==> src/rtl/decode_stage.sv <==
// Registered instruction decode stage with valid/ready handshakes, two-word
// (header + immediate) instructions, synchronous flush and a handshake counter.
module decode_stage #(
    parameter int unsigned         NUM_REGS   = 8,
    parameter int unsigned         INSTR_W    = 16,
    parameter int unsigned         COND_W     = 2,
    parameter int unsigned         OPC_W      = 4,
    parameter int unsigned         SHIFT_W    = 4,
    parameter logic [OPC_W-1:0]    IMM_OPCODE = 4'b1111,
    parameter int unsigned         CNT_W      = 8
) (
    input  logic                          clk,
    input  logic                          rst,
    input  logic                          flush,
    input  logic                          in_valid,
    output logic                          in_ready,
    input  logic [INSTR_W-1:0]            in_instr,
    output logic                          out_valid,
    input  logic                          out_ready,
    output logic [COND_W-1:0]             out_cond,
    output logic [OPC_W-1:0]              out_opcode,
    output logic [$clog2(NUM_REGS)-1:0]   out_dest,
    output logic [$clog2(NUM_REGS)-1:0]   out_reg_1,
    output logic [$clog2(NUM_REGS)-1:0]   out_reg_2,
    output logic [SHIFT_W-1:0]            out_shift,
    output logic [NUM_REGS-1:0]           out_dest_en,
    output logic                          out_has_imm,
    output logic [INSTR_W-1:0]            out_imm,
    output logic [CNT_W-1:0]              decode_cnt
);

    localparam int unsigned REG_W    = $clog2(NUM_REGS);
    localparam int unsigned OPC_LSB  = INSTR_W - COND_W - OPC_W;
    localparam int unsigned DEST_LSB = OPC_LSB - REG_W;
    localparam int unsigned R1_LSB   = DEST_LSB - REG_W;
    localparam int unsigned R2_LSB   = R1_LSB - REG_W;

    typedef enum logic {S_HDR, S_IMM} state_t;

    state_t               r_state, w_state_nxt;
    logic [INSTR_W-1:0]   r_hold, w_hold_nxt;
    logic                 r_valid, w_valid_nxt;
    logic [COND_W-1:0]    r_cond, w_cond_nxt;
    logic [OPC_W-1:0]     r_opcode, w_opcode_nxt;
    logic [REG_W-1:0]     r_dest, w_dest_nxt;
    logic [REG_W-1:0]     r_reg_1, w_reg_1_nxt;
    logic [REG_W-1:0]     r_reg_2, w_reg_2_nxt;
    logic [SHIFT_W-1:0]   r_shift, w_shift_nxt;
    logic [NUM_REGS-1:0]  r_dest_en, w_dest_en_nxt;
    logic                 r_has_imm, w_has_imm_nxt;
    logic [INSTR_W-1:0]   r_imm, w_imm_nxt;
    logic [CNT_W-1:0]     r_cnt, w_cnt_nxt;

    logic                 w_in_fire;
    logic                 w_out_fire;
    logic [INSTR_W-1:0]   w_src;
    logic [OPC_W-1:0]     w_in_opc;

    assign in_ready   = !rst && !flush && (!r_valid || out_ready);
    assign w_in_fire  = in_valid && in_ready;
    assign w_out_fire = r_valid && out_ready;
    // Fields come from the held header when the incoming word is its immediate.
    assign w_src      = (r_state == S_IMM) ? r_hold : in_instr;
    assign w_in_opc   = in_instr[OPC_LSB +: OPC_W];

    always_comb begin
        w_state_nxt   = r_state;
        w_hold_nxt    = r_hold;
        w_valid_nxt   = r_valid;
        w_cond_nxt    = r_cond;
        w_opcode_nxt  = r_opcode;
        w_dest_nxt    = r_dest;
        w_reg_1_nxt   = r_reg_1;
        w_reg_2_nxt   = r_reg_2;
        w_shift_nxt   = r_shift;
        w_dest_en_nxt = r_dest_en;
        w_has_imm_nxt = r_has_imm;
        w_imm_nxt     = r_imm;
        w_cnt_nxt     = r_cnt + CNT_W'(w_out_fire);

        if (flush) begin
            w_valid_nxt   = 1'b0;
            w_dest_en_nxt = '0;
            w_state_nxt   = S_HDR;
            w_hold_nxt    = '0;
        end else begin
            if (w_out_fire) begin
                w_valid_nxt   = 1'b0;
                w_dest_en_nxt = '0;
            end
            if (w_in_fire) begin
                if (r_state == S_HDR && w_in_opc == IMM_OPCODE) begin
                    w_hold_nxt  = in_instr;
                    w_state_nxt = S_IMM;
                end else begin
                    w_cond_nxt    = w_src[INSTR_W-1 -: COND_W];
                    w_opcode_nxt  = w_src[OPC_LSB +: OPC_W];
                    w_dest_nxt    = w_src[DEST_LSB +: REG_W];
                    w_reg_1_nxt   = w_src[R1_LSB +: REG_W];
                    w_reg_2_nxt   = w_src[R2_LSB +: REG_W];
                    w_shift_nxt   = w_src[SHIFT_W-1:0];
                    w_dest_en_nxt = {{(NUM_REGS-1){1'b0}}, 1'b1} << w_src[DEST_LSB +: REG_W];
                    w_has_imm_nxt = (r_state == S_IMM);
                    w_imm_nxt     = (r_state == S_IMM) ? in_instr : '0;
                    w_valid_nxt   = 1'b1;
                    w_state_nxt   = S_HDR;
                end
            end
        end
    end

    always_ff @(posedge clk or posedge rst) begin
        if (rst) begin
            r_state   <= S_HDR;
            r_hold    <= '0;
            r_valid   <= 1'b0;
            r_cond    <= '0;
            r_opcode  <= '0;
            r_dest    <= '0;
            r_reg_1   <= '0;
            r_reg_2   <= '0;
            r_shift   <= '0;
            r_dest_en <= '0;
            r_has_imm <= 1'b0;
            r_imm     <= '0;
            r_cnt     <= '0;
        end else begin
            r_state   <= w_state_nxt;
            r_hold    <= w_hold_nxt;
            r_valid   <= w_valid_nxt;
            r_cond    <= w_cond_nxt;
            r_opcode  <= w_opcode_nxt;
            r_dest    <= w_dest_nxt;
            r_reg_1   <= w_reg_1_nxt;
            r_reg_2   <= w_reg_2_nxt;
            r_shift   <= w_shift_nxt;
            r_dest_en <= w_dest_en_nxt;
            r_has_imm <= w_has_imm_nxt;
            r_imm     <= w_imm_nxt;
            r_cnt     <= w_cnt_nxt;
        end
    end

    assign out_valid   = r_valid;
    assign out_cond    = r_cond;
    assign out_opcode  = r_opcode;
    assign out_dest    = r_dest;
    assign out_reg_1   = r_reg_1;
    assign out_reg_2   = r_reg_2;
    assign out_shift   = r_shift;
    assign out_dest_en = r_dest_en;
    assign out_has_imm = r_has_imm;
    assign out_imm     = r_imm;
    assign decode_cnt  = r_cnt;

endmodule
==> config.mk <==
export PLATFORM = asap7
export DESIGN_NAME = decode_stage
export DESIGN_NICKNAME = d
export VERILOG_FILES = /design/src/rtl/decode_stage.sv
export SDC_FILE = /design/constraint.sdc
export NUM_CORES = 1
export LEC_CHECK = 0
export CORE_UTILIZATION = 31
export CORNER = TC
export DETAILED_ROUTE_END_ITERATION = 6
export DONT_BUFFER_PORTS = 1
export SLEW_MARGIN = 40
export SYNTH_ARGS = -nofsm -noshare
export SYNTH_HDL_FRONTEND = slang
export SYNTH_SLANG_ARGS = --single-unit
==> constraint.sdc <==
# times in ps, capacitances in fF
create_clock -name clk -period 500 [get_ports clk]
set_input_delay 125 -clock clk [delete_from_list [all_inputs] [get_ports clk]]
set_output_delay 125 -clock clk [all_outputs]
set_load 2 [all_outputs]
==> results.json, run 1 <==
{
  "power.density_nw_per_um2": 6870,
  "syn_to_final_growth_pct": 13.6,
  "dieArea_sq_um": 212,
  "syn_avg_cell_area_sq_um": 0.140,
  "fin_cells": 509,
  "ys_ff_latch": 67,
  "clockBufferDepth": 2,
  "critPathTopFamily": "simple AND/OR/NAND/NOR gates",
  "synth_area_leaders": "DFFASRHQNx1 (52%), OA21x2 (9.2%), AO21x1 (8.4%), INVx1 (6.3%), OR2x2 (3.4%)",
  "syn_area_sq_um": 49.0,
  "yosysTopAreaCell": "DFFASRHQNx1",
  "yosys_warnings": 1,
  "grt-ovfl-total": 0,
  "cp_max_fo": 43,
  "first_global_vias": 3040,
  "fillers": 793,
  "seq_area_sq_um": 25.4,
  "crit_path_end_kind": "flop",
  "r2r-start": "out_valid$_DFF_PP0_",
  "postCtsSetupRepairBufs": 0,
  "final_common_cell": "INVx1",
  "drc": 0,
  "ys_types": 25,
  "die_w_um": 14.6,
  "grt_max_degree": 44,
  "cts_tree": "done",
  "worst_slack_ps": 154,
  "grt_pass1_wl_um": 1640,
  "utilization": 0.358,
  "startpoint_type": "flop",
  "tightestPinTransition_ps": 164,
  "cts.root.buffer_cell": "BUFx4",
  "worstSetupPathType": "reg2reg",
  "max_freq_ghz": 2.89,
  "globalplace.congestion": 0.535,
  "fin_total_pwr_uw": 382,
  "hold_buffers": 0,
  "finalInstanceArea_sq_um": 55.7,
  "crit_chain": "NOR2x1 -> OR5x2 -> OR4x1 -> OAI21x1",
  "clkTransAtPathRegs_ps": 23,
  "grtUsageTotal": 0.0627,
  "period_needed_ps": 346,
  "crit_buf_inv": 0,
  "synth_seq_area_share": 0.518,
  "h-tree-depth": 3,
  "cp_slowest_cell": "OR5x2",
  "switchingPower_uw": 123,
  "rrSetupSlack_ps": 154,
  "io_buffers": 0,
  "n_antenna_cell": 0,
  "max_stage_delay_ps": 112,
  "r2r_end": "out_dest_en[7]$_DFF_PP0_",
  "core_sq_um": 156,
  "start_util": 0.315,
  "whs_ps": 44.2,
  "clk_latency_ps": 62,
  "drv_slew": 0,
  "dp_cells": 493,
  "dp_hpwl_um": 778,
  "hold_viol": 0,
  "leakage_nw": 36.1,
  "boundaryPins": 75,
  "firstDrtPassIters": 3,
  "fin_tns_setup_ps": 0,
  "syn_inst": 350,
  "status": "finished, final reports clean",
  "layout-drive-gt1-share": 0.264,
  "setup_violations": 0,
  "skew_ps": 3.63,
  "p_int_uw": 260,
  "place_area_sq_um": 53.7,
  "cts_sinks": 67,
  "share_comb_of_total_power": 0.236,
  "post_cts_resized": 0,
  "drt_iter0_drc": 75,
  "ant_nets": 0,
  "vias": 3215,
  "place_ws_ps": 122,
  "routedWlPerCell_um": 2.05,
  "required_ps": 543,
  "numCtsBuffers": 9,
  "die_y_um": 14.6,
  "maxCapViolations": 0,
  "sw_frac_of_total": 0.320,
  "synth_top_cell_area_share": 0.518,
  "ir_worst_vdd_uv": 1500,
  "arrival_ps": 389,
  "multi_input_area_sq_um": 18.7,
  "layout.nets": 433,
  "row_count": 46,
  "rsz0062_at_grt": "no",
  "seqPwrFrac": 0.434,
  "hold_class": "in2async",
  "vias_per_cell": 6.32,
  "clkPwrFrac": 0.330,
  "post-route-period-util": 0.692,
  "maxSlewHeadroom": 0.486,
  "rr_worst_depth": 4,
  "final_cell_mix": "INVx1 (69), DFFASRHQNx1 (67), TIEHIx1 (67), AO21x1 (47), OA21x2 (44)",
  "wl_um": 1040
}
[state kept, by name, indices dropped and copies added (netlist names)]
signal       count
decode_cnt       8
out_reg_1        3
out_has_imm      1
out_valid        1
out_dest_en      8
out_reg_2        3
r_hold          16
out_imm         16
out_opcode       4
out_shift        1
out_cond         2
r_state          1
out_dest         3
[per-layer routing]
metal,routed length [um],share of wire,up-vias,GRT usage
M1,-,-,1171,-
M2,393,0.38,1775,0.135
M3,457,0.44,216,0.115
M4,142,0.14,53,0.0389
M5,49,0.047,0,0.0218
M6,0,0,0,0
M7,0,0,-,0
[how the worst max path moves through the flow]
stage                     slack, ps  cells after the start                        to                 from
after global placement          126                      4  out_dest_en[7]$_DFF_PP0_         in_instr[10]
after CTS                       157                      5  out_dest_en[4]$_DFF_PP0_  r_state$_DFFE_PP0P_
after global routing            143                      4  out_dest_en[7]$_DFF_PP0_  out_valid$_DFF_PP0_
after detailed placement        122                      4  out_dest_en[7]$_DFF_PP0_         in_instr[10]
final                           154                      4  out_dest_en[7]$_DFF_PP0_  out_valid$_DFF_PP0_
after floorplan                 173                      5  out_dest_en[7]$_DFF_PP0_         in_instr[10]
[final cells by class]
class,instances,area share
inverter,71,0.0563
multi-input combinational,189,0.335
clock inverter,2,0.00262
timing repair buffer,7,0.0162
clock buffer,14,0.0325
tap,92,0.0482
tie,67,0.0526
sequential,67,0.456
[Yosys cell counts]
master / n
AND2x2: 13
AND3x1: 8
AND4x2: 1
AND5x1: 1
AO21x1: 47
AO31x2: 2
AO32x1: 3
AOI211x1: 2
AOI22x1: 1
BUFx2: 17
BUFx3: 3
BUFx6f: 2
DFFASRHQNx1: 67
INVx1: 71
NAND2x1: 3
NAND3x1: 1
NOR2x1: 16
OA21x2: 44
OAI21x1: 9
OR2x2: 19
OR3x1: 7
OR4x1: 6
OR5x2: 1
TIEHIx1: 1
XNOR2x2: 5
[kinds of logic (layout without fill, tap and decap cells)]
group / Yosys count / count (layout) / share of synthesized area
AOI/OAI and AO/OA: 108 / 108 / 0.224
buffers and inverters: 93 / 94 / 0.0999
and+or+nand+nor: 76 / 76 / 0.141
DFF: 67 / 67 / 0.518
xor gates and xnor gates: 5 / 5 / 0.0164
other: 1 / 67 / 0.000892
[power groups by stage]
stage	combinational, mW	clock (mW)	sequential [mW]
after detailed placement	0.0915	0	0.170
after floorplan	0.0839	0	0.168
after global routing	0.0965	0.133	0.167
after CTS	0.0919	0.127	0.166
final	0.0903	0.126	0.166
after global placement	0.0896	0	0.169
Note: power is estimated with default switching activity, not from simulation.
==> inputs of run 2 (changes only) <==
Clock period 500 ps to 300 ps, I/O delays scaled along.
==> run 2 against run 1 <==
Against the previous run: sequential power is 66% higher; sequential share of layout area is 0.30 points lower; final cell count is 1.2% higher; via count is 1.8% higher; die area stayed put; setup slack worse by 140 ps; cell area is 0.65% higher; critical endpoint is now in_ready; largest cell class unchanged; largest power group unchanged.
==> results.json, run 2 (synthesis results as in run 1) <==
{
  "core_sq_um": 156,
  "rr_worst_depth": 5,
  "post_cts_resized": 0,
  "post-route-period-util": 0.955,
  "place_area_sq_um": 54.1,
  "grt_pass1_wl_um": 1620,
  "layout-drive-gt1-share": 0.272,
  "dieArea_sq_um": 212,
  "firstDrtPassIters": 4,
  "grtUsageTotal": 0.0621,
  "tightestPinTransition_ps": 97.6,
  "cts_tree": "done",
  "share_comb_of_total_power": 0.239,
  "ir_worst_vdd_uv": 2090,
  "globalplace.congestion": 0.532,
  "io_buffers": 0,
  "r2r_end": "out_dest_en[7]$_DFF_PP0_",
  "status": "finished, final reports clean",
  "crit_chain": "BUFx3 -> OR2x2 -> AND2x2",
  "drv_slew": 0,
  "power.density_nw_per_um2": 11200,
  "arrival_ps": 212,
  "p_int_uw": 419,
  "ant_nets": 0,
  "seqPwrFrac": 0.439,
  "syn_to_final_growth_pct": 14.3,
  "maxCapViolations": 0,
  "cts.root.buffer_cell": "BUFx4",
  "max_stage_delay_ps": 66,
  "die_y_um": 14.6,
  "max_freq_ghz": 3.49,
  "fin_tns_setup_ps": 0,
  "postCtsSetupRepairBufs": 0,
  "final_common_cell": "INVx1",
  "rrSetupSlack_ps": 31,
  "worstSetupPathType": "reg2out",
  "first_global_vias": 2931,
  "cp_slowest_cell": "DFFASRHQNx1",
  "switchingPower_uw": 209,
  "startpoint_type": "flop",
  "finalInstanceArea_sq_um": 56.0,
  "period_needed_ps": 287,
  "clockBufferDepth": 2,
  "numCtsBuffers": 9,
  "vias": 3274,
  "drt_iter0_drc": 122,
  "routedWlPerCell_um": 2.03,
  "start_util": 0.315,
  "r2r-start": "r_state$_DFFE_PP0P_",
  "seq_area_sq_um": 25.4,
  "crit_path_end_kind": "primary output",
  "clkTransAtPathRegs_ps": 23,
  "skew_ps": 3.96,
  "h-tree-depth": 3,
  "die_w_um": 14.6,
  "required_ps": 225,
  "hold_depth": 1,
  "multi_input_area_sq_um": 18.7,
  "cts_sinks": 67,
  "layout.nets": 439,
  "hold_buffers": 1,
  "n_antenna_cell": 0,
  "wl_um": 1050,
  "critPathTopFamily": "flip-flops",
  "hold_viol": 0,
  "cp_max_fo": 7,
  "hold_path_end": "r_hold[10]$_DFFE_PP0P_",
  "leakage_nw": 37.3,
  "crit_buf_inv": 1,
  "final_cell_mix": "INVx1 (70), DFFASRHQNx1 (67), TIEHIx1 (67), AO21x1 (47), OA21x2 (44)",
  "row_count": 46,
  "clk_latency_ps": 63,
  "fin_cells": 515,
  "hold_class": "in2reg",
  "boundaryPins": 75,
  "grt_max_degree": 59,
  "setup_violations": 0,
  "rsz0062_at_grt": "no",
  "clkPwrFrac": 0.322,
  "drc": 0,
  "hold_start": "flush",
  "fillers": 767,
  "dp_cells": 498,
  "maxSlewHeadroom": 0.695,
  "grt-ovfl-total": 0,
  "vias_per_cell": 6.36,
  "sw_frac_of_total": 0.333,
  "dp_hpwl_um": 765
}
[run 2: changes by cell type in the layout (fill, tap and decap cells not counted)]
| cell | previous run | this run |
|---|---|---|
| INVx4 | 0 | 2 |
| BUFx3 | 4 | 8 |
| INVx1 | 69 | 70 |
| INVx3 | 2 | 1 |
| INVx2 | 2 | 1 |
| BUFx6f | 1 | 4 |
| INVx5 | 0 | 1 |
| BUFx10 | 6 | 3 |
[run 2: power groups by stage]
stage	registers, mW	clock network [mW]	logic, mW
floorplan	0.281	0	0.140
global placement	0.282	0	0.151
detailed placement	0.282	0	0.152
CTS	0.276	0.206	0.153
global route	0.278	0.215	0.160
finish	0.276	0.202	0.150
[run 2: routing by layer]
layer	GRT usage	wire length, um	part of all wire
M7	0	0	0
M6	0	0	0
M5	0.0288	62	0.059
M4	0.0288	117	0.11
M3	0.111	456	0.44
M2	0.139	408	0.39
[run 2: worst max-delay path by stage]
stage / startpoint / to / slack (ps) / cells after the start
after floorplan: in_instr[10] / out_dest_en[7]$_DFF_PP0_ / 23 / 5
after global placement: in_instr[10] / out_dest_en[7]$_DFF_PP0_ / 23 / 5
after detailed placement: in_instr[10] / out_dest_en[7]$_DFF_PP0_ / 21 / 5
after CTS: out_valid$_DFF_PP0_ / in_ready / 12 / 3
after global routing: out_valid$_DFF_PP0_ / in_ready / 5 / 3
final: out_valid$_DFF_PP0_ / in_ready / 13 / 3
[run 2: final cells by class]
type	count	area share
Clock buffer	12	0.0273
Clock inverter	4	0.00624
Inverter	71	0.0557
Multi-Input combinational cell	189	0.333
Sequential cell	67	0.453
Tap cell	92	0.0479
Tie cell	67	0.0523
Timing Repair Buffer	13	0.0242
[run 2: metrics by stage]
stage | power [mW] | hold slack, ps | util | setup WS (ps)
global placement | 0.433 | 57.8 | 0.348 | 23.4
finish | 0.629 | 6.94 | 0.360 | 13.4
detailed placement | 0.435 | 58.3 | 0.348 | 21.3
floorplan | 0.420 | 56.1 | - | 23.4
global route | 0.654 | 0.329 | 0.360 | 4.84
CTS | 0.635 | 2.94 | 0.360 | 11.5
[run 2: worst reg2reg max path, delay by kind of cell, from the launching register on]
family	cells	stage delay [ps]
AO/OA/AOI/OAI	1	10
flip-flops	1	67
AND/OR/NAND/NOR	3	145
buffers and inverters	1	29
